==> config.mk <==
export PLATFORM = ihp-sg13g2
export DESIGN_NAME = convertidor_bin_bcd_flat
export DESIGN_NICKNAME = d
export VERILOG_FILES = /design/src/rtl/convertidor_bin_bcd_pkg.sv /design/src/rtl/convertidor_bin_bcd_if.sv /design/src/rtl/convertidor_bin_bcd_ajuste.sv /design/src/rtl/convertidor_bin_bcd.sv /design/src/flat_wrapper.sv
export SDC_FILE = /design/constraint.sdc
export NUM_CORES = 1
export LEC_CHECK = 0
export ABC_AREA = 1
export BUFFER_PORTS_ARGS = -buffer_cell sg13g2_buf_2
export CAP_MARGIN = 20
export CORE_ASPECT_RATIO = 2
export CORE_MARGIN = 20
export CORE_UTILIZATION = 43
export CTS_CLUSTER_SIZE = 7
export DETAILED_ROUTE_END_ITERATION = 12
export PLACE_DENSITY_LB_ADDON = 0.3
export SLEW_MARGIN = 15
export SYNTH_ARGS = -nofsm -noshare
export SYNTH_HDL_FRONTEND = slang
export SYNTH_SLANG_ARGS = --single-unit
==> constraint.sdc <==
create_clock -name i_Clk -period 1.5 [get_ports i_Clk]
set_input_delay 0.075 -clock i_Clk [delete_from_list [all_inputs] [get_ports i_Clk]]
set_output_delay 0.075 -clock i_Clk [all_outputs]
set_load 0.03 [all_outputs]
==> src/rtl/convertidor_bin_bcd_pkg.sv <==
// Shared constants and state encoding for the display path
// (binary-to-BCD converter feeding the 7-segment controller).
package paquete_display;
  localparam int ANCHO_BIN   = 14;
  localparam int NUM_DIGITOS = 4;
  localparam int ANCHO_BCD   = 4 * NUM_DIGITOS;
  localparam int ANCHO_REG   = ANCHO_BCD + ANCHO_BIN;
  localparam logic [ANCHO_BIN-1:0] VALOR_MAX = 14'd9999;

  typedef enum logic [1:0] {
    REPOSO   = 2'd0,
    DESPLAZA = 2'd1,
    LISTO    = 2'd2
  } estado_t;

  // Clamp to the largest value four decimal digits can show
  function automatic logic [ANCHO_BIN-1:0] saturar(input logic [ANCHO_BIN-1:0] v,
                                                   input logic [ANCHO_BIN-1:0] lim);
    return (v > lim) ? lim : v;
  endfunction
endpackage

==> src/rtl/convertidor_bin_bcd_if.sv <==
// Request/result bundle between a producer of binary values and the
// converter; the digit outputs go straight to the display controller.
interface convertidor_bin_bcd_if;
  import paquete_display::*;
  logic                 i_Start;
  logic [ANCHO_BIN-1:0] i_Binario;
  logic                 o_Ocupado;
  logic                 o_Listo;
  logic                 o_Desborde;
  logic [3:0]           o_Datos_1;
  logic [3:0]           o_Datos_2;
  logic [3:0]           o_Datos_3;
  logic [3:0]           o_Datos_4;

  modport master (
    output i_Start, i_Binario,
    input  o_Ocupado, o_Listo, o_Desborde,
           o_Datos_1, o_Datos_2, o_Datos_3, o_Datos_4
  );

  modport slave (
    input  i_Start, i_Binario,
    output o_Ocupado, o_Listo, o_Desborde,
           o_Datos_1, o_Datos_2, o_Datos_3, o_Datos_4
  );
endinterface

==> src/rtl/convertidor_bin_bcd_ajuste.sv <==
// Double-dabble digit correction: a nibble >= 5 gets +3 so the next
// left shift carries correctly into the following decimal digit.
module ajuste_bcd_nibble (
  input  logic [3:0] i_Nibble,
  output logic [3:0] o_Nibble
);
  assign o_Nibble = (i_Nibble >= 4'd5) ? i_Nibble + 4'd3 : i_Nibble;
endmodule

==> src/rtl/convertidor_bin_bcd.sv <==
// Sequential binary-to-BCD converter, one shift-add-3 iteration per clock.
// Digits are only updated when a conversion completes.
module convertidor_bin_bcd
  import paquete_display::*;
#(
  parameter int                   P_ANCHO_BIN = ANCHO_BIN,
  parameter logic [ANCHO_BIN-1:0] P_VALOR_MAX = VALOR_MAX
) (
  input  logic                   i_Clk,
  input  logic                   i_Rst,
  convertidor_bin_bcd_if.slave   bus
);
  localparam logic [3:0] ULTIMA = 4'(P_ANCHO_BIN - 1);

  estado_t                estado, estado_sig;
  logic [3:0]             cnt;
  logic [ANCHO_REG-1:0]   sr;
  logic [ANCHO_REG-1:0]   sr_aj;
  logic [ANCHO_REG-1:0]   sr_desp;
  logic [ANCHO_BCD-1:0]   bcd_aj;
  logic [ANCHO_BCD-1:0]   digitos;
  logic                   desborde;
  logic                   carga, desplaza, fin;

  // Nibbles are corrected independently, then the whole register shifts
  for (genvar g = 0; g < NUM_DIGITOS; g++) begin : g_nib
    ajuste_bcd_nibble u_aj (
      .i_Nibble (sr[ANCHO_BIN + 4*g +: 4]),
      .o_Nibble (bcd_aj[4*g +: 4])
    );
  end

  assign sr_aj   = {bcd_aj, sr[ANCHO_BIN-1:0]};
  assign sr_desp = sr_aj << 1;

  always_ff @(posedge i_Clk or posedge i_Rst) begin
    if (i_Rst) estado <= REPOSO;
    else       estado <= estado_sig;
  end

  always_comb begin
    estado_sig = estado;
    carga      = 1'b0;
    desplaza   = 1'b0;
    fin        = 1'b0;
    case (estado)
      REPOSO: begin
        if (bus.i_Start) begin
          estado_sig = DESPLAZA;
          carga      = 1'b1;
        end
      end
      DESPLAZA: begin
        desplaza = 1'b1;
        if (cnt == ULTIMA) begin
          estado_sig = LISTO;
          fin        = 1'b1;
        end
      end
      LISTO: begin
        if (bus.i_Start) begin
          estado_sig = DESPLAZA;
          carga      = 1'b1;
        end else begin
          estado_sig = REPOSO;
        end
      end
      default: estado_sig = REPOSO;
    endcase
  end

  always_ff @(posedge i_Clk or posedge i_Rst) begin
    if (i_Rst) begin
      sr       <= '0;
      cnt      <= '0;
      desborde <= 1'b0;
      digitos  <= '0;
    end else if (carga) begin
      sr       <= {{ANCHO_BCD{1'b0}}, saturar(bus.i_Binario, P_VALOR_MAX)};
      cnt      <= '0;
      desborde <= (bus.i_Binario > P_VALOR_MAX);
    end else if (desplaza) begin
      sr  <= sr_desp;
      cnt <= cnt + 4'd1;
      // The last shift's BCD field is the final result
      if (fin) digitos <= sr_desp[ANCHO_REG-1 -: ANCHO_BCD];
    end
  end

  assign bus.o_Ocupado  = (estado == DESPLAZA);
  assign bus.o_Listo    = (estado == LISTO);
  assign bus.o_Desborde = desborde;
  assign bus.o_Datos_1  = digitos[15:12];
  assign bus.o_Datos_2  = digitos[11:8];
  assign bus.o_Datos_3  = digitos[7:4];
  assign bus.o_Datos_4  = digitos[3:0];
endmodule

==> src/flat_wrapper.sv <==
// flat-port wrapper written by rule: the top's interface ports become plain ports
module convertidor_bin_bcd_flat import paquete_display::*;
#(
  parameter int                   P_ANCHO_BIN = ANCHO_BIN,
  parameter logic [ANCHO_BIN-1:0] P_VALOR_MAX = VALOR_MAX
)
  (i_Clk, i_Rst, bus_i_Start, bus_i_Binario, bus_o_Ocupado, bus_o_Listo, bus_o_Desborde, bus_o_Datos_1, bus_o_Datos_2, bus_o_Datos_3, bus_o_Datos_4);
  convertidor_bin_bcd_if bus_i ();
  input  logic i_Clk;
  input  logic i_Rst;
  input wire logic [$bits(bus_i.i_Start)-1:0] bus_i_Start;
  input wire logic [$bits(bus_i.i_Binario)-1:0] bus_i_Binario;
  output wire logic [$bits(bus_i.o_Ocupado)-1:0] bus_o_Ocupado;
  output wire logic [$bits(bus_i.o_Listo)-1:0] bus_o_Listo;
  output wire logic [$bits(bus_i.o_Desborde)-1:0] bus_o_Desborde;
  output wire logic [$bits(bus_i.o_Datos_1)-1:0] bus_o_Datos_1;
  output wire logic [$bits(bus_i.o_Datos_2)-1:0] bus_o_Datos_2;
  output wire logic [$bits(bus_i.o_Datos_3)-1:0] bus_o_Datos_3;
  output wire logic [$bits(bus_i.o_Datos_4)-1:0] bus_o_Datos_4;
  assign bus_i.i_Start = bus_i_Start;
  assign bus_i.i_Binario = bus_i_Binario;
  assign bus_o_Ocupado = bus_i.o_Ocupado;
  assign bus_o_Listo = bus_i.o_Listo;
  assign bus_o_Desborde = bus_i.o_Desborde;
  assign bus_o_Datos_1 = bus_i.o_Datos_1;
  assign bus_o_Datos_2 = bus_i.o_Datos_2;
  assign bus_o_Datos_3 = bus_i.o_Datos_3;
  assign bus_o_Datos_4 = bus_i.o_Datos_4;
  convertidor_bin_bcd #(.P_ANCHO_BIN(P_ANCHO_BIN), .P_VALOR_MAX(P_VALOR_MAX)) u_core (.i_Clk(i_Clk), .i_Rst(i_Rst), .bus(bus_i));
endmodule
# After elaboration in Yosys (flattened, before gate mapping)
# Index checks and enable logic that the tools add are counted.
dict set report classes {
  addsub 5
  order_cmp 5
  n_eq_ne 5
  n_mux 18
  n_bitwise 1
  reduce_logical 5
}
# operator count
set op_table {}
lappend op_table {{30-bit two-way mux} 2}
lappend op_table {{4-bit two-way mux} 5}
lappend op_table {{4-bit by 3-bit greater-or-equal comparator with 1-bit output, second input constant} 4}
lappend op_table {{14-bit greater-than comparator, second input constant} 1}
lappend op_table {{14-bit two-way mux} 1}
lappend op_table {{4-bit by 2-bit adder with 4-bit output, second input constant} 3}
lappend op_table {{1-bit two-way mux} 6}
lappend op_table {{2-bit one-hot mux with 3 select lines} 1}
lappend op_table {{4-bit by 1-bit adder with 4-bit output, second input constant} 1}
lappend op_table {{4-bit equality test, second input constant} 1}
lappend op_table {{2-bit two-way mux} 2}
lappend op_table {{3-bit by 2-bit adder with 3-bit output, second input constant} 1}
lappend op_table {{3-bit two-way mux} 1}
lappend op_table {{3-bit AND reduction} 1}
lappend op_table {{2-bit by 1-bit equality test with 1-bit output, second input constant} 1}
lappend op_table {{2-bit equality test, second input constant} 1}
lappend op_table {{2-bit zero test} 1}
lappend op_table {{2-bit by 1-bit != test with 1-bit output, second input constant} 1}
lappend op_table {{2-bit != test, second input constant} 1}
lappend op_table {{2-bit AND reduction} 1}
lappend op_table {{2-bit nonzero test} 1}
lappend op_table {{2-bit OR reduction} 1}
lappend op_table {{1-bit inverter} 1}
dict set report totals {
  register_bits 53
  input_bits 17
  output_inout_bits 19
  wordCells 44
}

# Depth between registers and ports, before layout
# Gate-level depths: netlist of run 1.
dict set report depth {
  word_depth 5
  ltp_mapped 9
  mapped_depth_nobuf 9
}

# By module
# Synthesis of run 1 repeated with hierarchy kept, for this count alone.
dict set report hier_totals {
  hier_cells 291
  area_unflattened_um2 4637.3
}
# mod instances cells_per_inst area_per_inst_um2 seq_area_each_um2
set by_module_without_submodules {}
lappend by_module_without_submodules {convertidor_bin_bcd 1 235 4100.2 2596.4}
lappend by_module_without_submodules {ajuste_bcd_nibble 4 14 134.3 0.0}

# Worst setup path before layout of run 1
# OpenSTA, ideal clock, no wires.
dict set report synth_timing {
  path_kind {register to register}
  from {register u_core.cnt[3]}
  to {register u_core.digitos[11]}
  setup_time_ps 122
  t_arrival_ps 721
  required_time_ps 1378
  setup_slack_ps 658
  path_stages_with_launch 8
  n_path_buf 2
  synth_period_minus_slack_ps 842
  path_cell_list {dfrbpq_1 -> inv_1 -> nor3_2 -> nand3_1 -> nor2_2 -> buf_8 -> buf_8 -> o21ai_1}
}
dict set report synth_via {
  elab_chain_len 4
}
# item line_no
set synth_lines {}
lappend synth_lines {{start: declaration} convertidor_bin_bcd.sv:16} ;# logic [3:0] cnt;
lappend synth_lines {{start signal: assignment} convertidor_bin_bcd.sv:84} ;# cnt <= cnt + 4'd1;
lappend synth_lines {{4-bit equality test} convertidor_bin_bcd.sv:55} ;# if (cnt == ULTIMA) begin
lappend synth_lines {{1-bit two-way mux} convertidor_bin_bcd.sv:55}
lappend synth_lines {{1-bit two-way mux} convertidor_bin_bcd.sv:46} ;# case (estado)
lappend synth_lines {{3-bit AND reduction (no source line)} -}
lappend synth_lines {{end signal: assignment} convertidor_bin_bcd.sv:86} ;# if (fin) digitos <= sr_desp[ANCHO_REG-1 -: ANCHO_BCD];
lappend synth_lines {{end: declaration} convertidor_bin_bcd.sv:21} ;# logic [ANCHO_BCD-1:0] digitos;
# No other way between the ends.
# A chain may end at the register's enable or synchronous reset.

# Worst setup path in the final report of run 1
dict set report layout_timing {
  from {register u_core.estado[1]}
  to {output port bus_o_Ocupado}
}
dict set report layout_via {
  elab_chain_len 1
}
# item line_no
set layout_lines {}
lappend layout_lines {{start: declaration} convertidor_bin_bcd.sv:15} ;# estado_t estado, estado_sig;
lappend layout_lines {{start signal: assignment} convertidor_bin_bcd.sv:38} ;# else estado <= estado_sig;
lappend layout_lines {{2-bit by 1-bit equality test with 1-bit output} convertidor_bin_bcd.sv:90} ;# assign bus.o_Ocupado = (estado == DESPLAZA);
lappend layout_lines {{end: declaration} flat_wrapper.sv:13} ;# output wire logic [$bits(bus_i.o_Ocupado)-1:0] bus_o_Ocupado;
# No other way between the ends.

==> impl_results.md, run 1 <==
- Worst EP required: roughly 1400 ps
- Via density per instance: around 5.7
- I/O pin count: 36
- Starting Density: 0.445
- PortBufs: 35
- DR pass1 iterations: 4
- Area of the mapped netlist: 0.00470 sq mm
- Pre-CTS setup slack: slightly below 400 ps
- Worst-path clk slew: 30 ps
- Syn Nets: 329
- Layout cell share with drive strength beyond 1: 0.136
- Hold slack: roughly 66 ps
- Die height: 188 um
- TNS Setup: 0 ps
- Worst Hold Path EP: u_core.sr[0]
- Synth Register Bits: 53
- Critical path type: reg -> out
- Clock latency on the worst-skew pair: between 150 and 200 ps
- Pwr Density: 1060 mW/mm^2
- Slew Viols, Final: 0
- Status: finished clean
- Synth Instances: between 300 and 400
- FMAX: between 800 and 900 MHz
- Clk sinks: 53
- Min Tclk post-route: 1200 ps
- First-pass GRT wire length: roughly 13000 um
- Worst Clk Skew: 2.28 ps
- TritonCTS clock tree: built
- Die Wd: 114 um
- Rows: 38
- Yosys cell types: 23
- CORE AREA: ~0.011 sq mm
- Setup violators final: 0
- CTS Hold Buffers Added: 0
- RSZ-0062 raised after global routing: false
- Fin util: 0.503
- Number of well taps: 0
- Final worst path period share: 0.802
- Worst Reg-to-Reg Cells: 8
- Hpwl dp: about 6700 um
- Max-fanout violation count: 0
- Final worst slack: slightly below 300 ps
- Max Cap Violations: 0
- Max IR drop VDD: between 0.01 and 0.015 V
- Most frequent cells in the layout: nand2_1 (106), dfrbpq_1 (53), inv_1 (43), buf_2 (35), o21ai_1 (28)
- Placer Congestion: approximately 0.52
- Wire length per cell: around 22 um
- Leakage: roughly 350 nW
- Hold path cells: 3
- GR Util All Layers: 0.0581
- NumNets Final: about 400
- Hold_sp: bus_i_Binario[0]
- Total grt overflow: 0
- Initial antenna violation count: 0
- Post-CTS resize count: 0
- DRT iter0 DRCs: 83
- Worst R2R End: u_core.digitos[6]
- Critical Path AT: between 1000 and 1500 ps
- Commonest non-fill, non-tap cell in the layout: nand2_1
- Largest net degree at the start of global routing: 9
- Vias in the first global route: between 2000 and 2500
- CTS max path bufs: 2
- Yosys warns: 1
- Crit end category: output port
- CTS Buf Count: 9
- DRC: 0
- Clock root buffer: buf_8
- Min-Delay Path Class: in -> reg
- Register-to-register setup slack: between 300 and 400 ps
- Via count: 2127
- Critical path startpoint category: flip-flop
- Rel. slew slack: 0.911
- Setup Buffers After CTS: 0
- Placed insts: about 360
- Final Hold Violating Endpoints: 0
- H-Tree Level Count: 3
- Antenna viol nets, final: 0
- ANT cells: 0
- Register area share after synthesis: 0.553
- Total die area: around 0.021 sq mm
- Fill cells: 660
- Syn_area_per_cell: 15.1 sq um
- Area grow syn2layout: 13.1%
- CP Max Fanout: 8
- R2R Path Start: u_core.cnt[3]
- Worst setup startpoint: u_core.estado[1]
- Final wirelength: roughly 8400 um
- Final non-filler cell total: between 300 and 400
- Least-Margin Pin Slew: 224 ps
power breakdown:
part / internal (W) / switching, W / total [W]
clock: 0.000447 / 0.000330 / 0.000778
sequential: 0.00285 / 0.000240 / 0.00309
combinational: 0.000644 / 0.00115 / 0.00179
registers in the layout (all words and copies together) (netlist names):
name,flops
u_core.estado,2
u_core.digitos,16
u_core.bus.o_Desborde,1
u_core.cnt,4
u_core.sr,30
how the worst max path moves through the flow:
stage	to	slack (ps)	cells after the start
2_1_floorplan	u_core.bus.o_Desborde	290	1
3_3_place_gp	u_core.digitos[4]	460	7
3_5_place_dp	u_core.digitos[2]	390	8
5_1_grt	bus_o_Ocupado	180	5
4_1_cts	bus_o_Ocupado	280	5
6_report	bus_o_Ocupado	300	5
worst max-delay path, stage by stage, from the launching register on:
cell      delay (ps)
dfrbpq_1         190
inv_1             70
nand2_2          110
inv_1            190
buf_1            220
buf_2            170
cell families after synthesis:
logic type	after synthesis	synth area share
XOR/XNOR	7	0.0216
AO/OA/AOI/OAI	54	0.109
buffers and inverters	50	0.0754
flip-flops	53	0.553
AND/OR/NAND/NOR	148	0.242
stage by stage:
step                area (sq um)  power [W]
floorplan                   4700    0.00437
global placement            5080    0.00485
detailed placement          5080    0.00490
CTS                         5310    0.00570
global route                5310    0.00601
finish                      5310    0.00565
cell type report:
class                   count  area [sq um]  area share
flip-flops and latches     53          2600       0.489
multi-input cells         209          1750       0.329
repair buffers             60           515      0.0970
inverters                  41           225      0.0424
clock buffers               9           212      0.0400
clock inverters             3          16.3     0.00307
synthesized netlist by cell type:
| library cell | n | area share |
|---|---|---|
| nand2_1 | 106 | 0.16 |
| nor2_2 | 1 | 0.0023 |
| buf_2 | 4 | 0.0077 |
| xnor2_1 | 7 | 0.022 |
| buf_1 | 1 | 0.0015 |
| inv_1 | 40 | 0.046 |
| nand2_2 | 3 | 0.0070 |
| inv_2 | 1 | 0.0015 |
| o21ai_1 | 28 | 0.054 |
| buf_8 | 3 | 0.015 |
| nor2_1 | 19 | 0.029 |
| and3_1 | 1 | 0.0027 |
| a221oi_1 | 1 | 0.0031 |
| buf_4 | 1 | 0.0031 |
| nand3_1 | 5 | 0.0097 |
| a21o_1 | 2 | 0.0054 |
| nand2b_1 | 7 | 0.014 |
| nor3_2 | 1 | 0.0035 |
| nor3_1 | 1 | 0.0019 |
| nor2b_1 | 4 | 0.0077 |
| a21oi_1 | 19 | 0.037 |
| a22oi_1 | 4 | 0.0092 |
| dfrbpq_1 | 53 | 0.55 |
layer usage:
layer	routed length, um	global-route usage	share of wire	up-vias
Metal1	-	-	-	1144
Metal5	7	0	0.00084	-
Metal3	3140	0.0793	0.38	33
Metal2	5060	0.161	0.60	948
Metal4	172	0	0.021	2
No activity file was read; power rests on OpenSTA's default activity.
==> inputs of run 2 (changes only) <==
==> constraint.sdc (replaced) <==
create_clock -name i_Clk -period 1.2 [get_ports i_Clk]
set_input_delay 0.06 -clock i_Clk [delete_from_list [all_inputs] [get_ports i_Clk]]
set_output_delay 0.06 -clock i_Clk [all_outputs]
set_load 0.03 [all_outputs]
==> impl_results.md, run 2 (synthesized netlist as in run 1, its figures left out) <==
- Status: finished clean
- Most frequent cells in the layout: nand2_1 (106), dfrbpq_1 (53), inv_1 (42), buf_2 (39), o21ai_1 (28)
- Largest regs: u_core.sr x30, u_core.digitos x16, u_core.cnt x4
- Max reg flops: 30
- Rows: 38
- Rel. slew slack: 0.915
- Worst EP required: around 1300 ps
- Least-Margin Pin Slew: about 210 ps
- I/O pin count: 36
- Max Cap Violations: 0
- Die height: between 150 and 200 um
- PortBufs: 35
- Via count: 2096
- Starting Density: 0.445
- Placer Congestion: between 0.5 and 0.6
- First-pass GRT wire length: 13000 um
- Slowest-stage cell, CP: dfrbpq_1
- TNS Setup: 0 ps
- Clock root buffer: buf_8
- Worst Reg-to-Reg Cells: 8
- Final wirelength: slightly below 8000 um
- Initial antenna violation count: 0
- Hold slack: roughly 52 ps
- Slew Viols, Final: 0
- CTS max path bufs: 2
- Switching Fraction: 0.297
- Setup Buffers After CTS: 0
- Max IR drop VDD: 0.0110 V
- DR pass1 iterations: 4
- CTS Hold Buffers Added: 0
- Vias in the first global route: approximately 2100
- Final Hold Violating Endpoints: 0
- Min Tclk post-route: 1060 ps
- Hold path cells: 3
- Leakage: around 340 nW
- Clock latency on the worst-skew pair: 180 ps
- Worst Clk Skew: slightly above 2 ps
- Clock power frac: 0.136
- Max incr delay on CP: approximately 200 ps
- Setup violators final: 0
- DRC: 0
- CP Max Fanout: 8
- Min-Delay Path Class: in -> reg
- Pwr Density: around 1300 mW/mm^2
- Placed insts: 366
- Antenna viol nets, final: 0
- DRT iter0 DRCs: ~100
- RSZ-0062 raised after global routing: false
- NumNets Final: 394
- Fin util: 0.510
- Critical-path cell list: inv_1 -> nor3_2 -> nand3_1 -> nor2_2 -> buf_8 -> buf_1 -> nand2_1 -> o21ai_1
- ANT cells: 0
- GR Util All Layers: 0.0560
- Worst-path clk slew: around 30 ps
- Critical path startpoint category: flip-flop
- Crit end category: flip-flop
- CTS Buf Count: 9
- Critical Path AT: between 1000 and 1500 ps
- Final non-filler cell total: roughly 380
- Largest net degree at the start of global routing: 9
- Hpwl dp: approximately 6400 um
- Final worst path period share: 0.881
- Pre-CTS setup slack: 155 ps
- Die Wd: around 110 um
- Combinational Power Share: 0.320
- Clk sinks: 53
- Via density per instance: around 5.5
- Seq pwr share: 0.544
- Number of well taps: 0
- Wire length per cell: approximately 21 um
- FMAX: around 950 MHz
- Commonest non-fill, non-tap cell in the layout: nand2_1
- Cell-internal power: 0.00498 W
- Total grt overflow: 0
- Final worst slack: approximately 140 ps
- TritonCTS clock tree: built
- Area grow syn2layout: 14.6%
- Max-fanout violation count: 0
- CORE AREA: ~0.011 sq mm
- Most flop-heavy register: u_core.sr
- H-Tree Level Count: 3
- Total die area: approximately 0.021 sq mm
- Sw power: 0.00210 W
- Critical path type: reg -> reg
- Layout cell share with drive strength beyond 1: 0.156
[run 2: changes by cell type in the layout (fill, tap and decap cells not counted), sizes merged]
cell  previous run  this run
buf             69        72
[run 2: repair_timing]
item / CTS / global route
gates resized for setup: 0 / 1
hold endpoints to repair: 0 / 0
setup endpoints to repair: 0 / 1
[run 2: final timing paths]
kind | start | slack, ps | end
setup / recovery | u_core.cnt[0] | 140 | u_core.digitos[1]
hold reg to reg | u_core.estado[1] | 290 | u_core.estado[1]
max in group asynchronous | i_Rst | 610 | u_core.sr[0]
setup reg to reg | u_core.cnt[0] | 140 | u_core.digitos[1]
min in group asynchronous | i_Rst | 260 | u_core.sr[17]
hold / removal | bus_i_Binario[0] | 50 | u_core.sr[0]
[run 2: per-stage QoR]
| step | area (sq um) | total power (W) |
|---|---|---|
| 2_1_floorplan | 4700 | 0.00546 |
| 3_3_place_gp | 5150 | 0.00612 |
| 3_5_place_dp | 5150 | 0.00617 |
| 4_1_cts | 5380 | 0.00715 |
| 5_1_grt | 5380 | 0.00754 |
| 6_report | 5380 | 0.00708 |
[run 2: worst max-delay path: cells and delay by family, from the launching register on]
kind,cells,cell delay [ps]
and+or+nand+nor,4,380
buffers and inverters,3,310
DFF,1,200
AOI/OAI and AO/OA,1,40
[run 2: layout make-up]
type,count,area [sq um]
inverters,41,227
clock buffers,9,212
clock inverters,3,16.3
repair buffers,63,584
fillers,637,5170
multi-input cells,209,1750
flip-flops and latches,53,2600
[run 2: routing by layer]
metal	track usage	up-vias	wire, um
Metal5	0	-	0
Metal4	0	0	161
Metal3	0.0794	22	3170
Metal2	0.152	931	4620
Metal1	-	1143	-
[run 2: power by group through the flow]
stage          logic, W  registers (W)  clock network (W)
4_1_cts         0.00230        0.00386           0.000988
3_5_place_dp    0.00229        0.00388                  0
3_3_place_gp    0.00226        0.00386                  0
6_report        0.00227        0.00385           0.000965
2_1_floorplan   0.00145        0.00401                  0
5_1_grt         0.00258        0.00392            0.00104
==> inputs of run 3 (changes only) <==
--- a/config.mk
+++ b/config.mk
@@ -9,12 +9,11 @@
 export BUFFER_PORTS_ARGS = -buffer_cell sg13g2_buf_2
 export CAP_MARGIN = 20
 export CORE_ASPECT_RATIO = 2
-export CORE_MARGIN = 20
 export CORE_UTILIZATION = 43
 export CTS_CLUSTER_SIZE = 7
 export DETAILED_ROUTE_END_ITERATION = 12
 export PLACE_DENSITY_LB_ADDON = 0.3
-export SLEW_MARGIN = 15
+export SLEW_MARGIN = 10
 export SYNTH_ARGS = -nofsm -noshare
 export SYNTH_HDL_FRONTEND = slang
 export SYNTH_SLANG_ARGS = --single-unit
==> impl_results.md, run 3 (synthesized netlist as in run 1, its figures left out) <==
- Status: finished clean
- Combinational Power Share: 0.319
- Worst Clk Skew: around 0.84 ps
- Commonest non-fill, non-tap cell in the layout: nand2_1
- Critical path startpoint category: flip-flop
- Total grt overflow: 0
- CTS Buf Count: 9
- Most flop-heavy register: u_core.sr
- CTS max path bufs: 2
- Number of well taps: 0
- PortBufs: 35
- Largest regs: u_core.sr x30, u_core.digitos x16, u_core.cnt x4
- Final Hold Violating Endpoints: 0
- Switching Fraction: 0.300
- Min-Delay Path Class: in -> reg
- Layout cell share with drive strength beyond 1: 0.162
- Max Cap Violations: 0
- R2R Path Start: u_core.estado[1]
- Setup violators final: 0
- Clock root buffer: buf_8
- ANT cells: 0
- Critical path type: reg -> out
- Placer Congestion: 0.502
- Max reg flops: 30
- Cell-internal power: around 0.0050 W
- Most frequent cells in the layout: nand2_1 (106), dfrbpq_1 (53), inv_1 (42), buf_2 (42), o21ai_1 (28)
- Slew Viols, Final: 0
- Hold slack: around 55 ps
- Max IR drop VDD: 0.0106 V
- Leakage: about 350 nW
- Area grow syn2layout: 14.1%
- Worst-path clk slew: approximately 30 ps
- Clock power frac: 0.138
- Rel. slew slack: 0.903
- Clock latency on the worst-skew pair: 170 ps
- Largest net degree at the start of global routing: 9
- Worst Hold Path EP: u_core.sr[6]
- Hold_sp: bus_i_Binario[6]
- CP Max Fanout: 6
- Worst R2R End: u_core.sr[9]
- I/O pin count: 36
- Power, Total: around 0.007 W
- Max-fanout violation count: 0
- Least-Margin Pin Slew: around 240 ps
- Wire length per cell: 21.5 um
- Total die area: about 0.02 sq mm
- Clk sinks: 53
- Min Tclk post-route: around 1100 ps
- Via density per instance: approximately 5.6
- Fin util: 0.508
- Starting Density: 0.445
- Die Wd: 109 um
- Antenna viol nets, final: 0
- Worst EP required: roughly 1100 ps
- DRT iter0 DRCs: 140
- TNS Setup: 0 ps
- DRC: 0
- Vias in the first global route: approximately 2100
- Worst Reg-to-Reg Cells: 7
- Crit end category: output port
- Via count: 2095
- Sw power: 0.00213 W
- Initial antenna violation count: 0
- Seq pwr share: 0.543
- Hpwl dp: 6370 um
- CORE AREA: ~0.011 sq mm
- Hold path cells: 3
- First-pass GRT wire length: between 10000 and 15000 um
- NumNets Final: slightly below 400
- TritonCTS clock tree: built
- Die height: roughly 180 um
- GR Util All Layers: 0.0615
- FMAX: about 920 MHz
- Pwr Density: 1320 mW/mm^2
- RSZ-0062 raised after global routing: true
- Register-to-register setup slack: ~150 ps
- Final wirelength: 8100 um
- Final worst path period share: 0.903
- Rows: 38
- H-Tree Level Count: 3
- DR pass1 iterations: 4
- Critical Path AT: 1020 ps
-- run 3: changes by cell type in the layout (fill, tap and decap cells not counted) --
cell   change
buf_1      -4
buf_2      +3
buf_8      -1
-- run 3: final cells by class --
type / count / area (sq um)
Multi-Input combinational cell: 209 / 1750
Clock inverter: 3 / 16.3
Clock buffer: 9 / 212
Timing Repair Buffer: 61 / 559
Sequential cell: 53 / 2600
Fill cell: 644 / 5190
Inverter: 41 / 227
-- run 3: what timing repair did --
item                       CTS  global route
setup buffers                0             2
hold buffers                 0             0
setup endpoints to repair    0             5
gates resized for setup      0             2
-- run 3: critical path, cell delays in order, from the launching register on --
cell	delay, ps
dfrbpq_1	230
nand2_2	150
inv_2	70
buf_1	120
buf_2	130
buf_2	130
-- run 3: per-stage QoR --
stage               setup WS (ps)  cell area, sq um  std cells
global route                -4.31              5360        376
global placement              151              5090        362
floorplan                    4.16              4700        312
CTS                          1.64              5320        374
detailed placement            118              5090        362
finish                        117              5360        376
-- run 3: per-layer routing --
metal	global-route usage	wire, um
Metal2	0.180	4870
Metal3	0.0789	3090
Metal5	0	0
Metal4	0.000727	147
-- run 3: power by group through the flow --
stage / Sequential (W) / Combinational [W] / Clock [W]
after floorplan: 0.00401 / 0.00145 / 0
after global placement: 0.00387 / 0.00222 / 0
after detailed placement: 0.00388 / 0.00226 / 0
after CTS: 0.00386 / 0.00227 / 0.00100
after global routing: 0.00392 / 0.00257 / 0.00107
final: 0.00385 / 0.00226 / 0.000980
-- run 3: how the worst max path moves through the flow --
stage | cells past startpoint | from | end
6_report | 5 | u_core.estado[0] | bus_o_Ocupado
5_1_grt | 6 | u_core.estado[1] | bus_o_Ocupado
4_1_cts | 5 | u_core.estado[0] | bus_o_Ocupado
3_5_place_dp | 7 | u_core.cnt[0] | u_core.digitos[3]
3_3_place_gp | 7 | u_core.estado[1] | u_core.sr[11]
2_1_floorplan | 1 | i_Rst | u_core.bus.o_Desborde
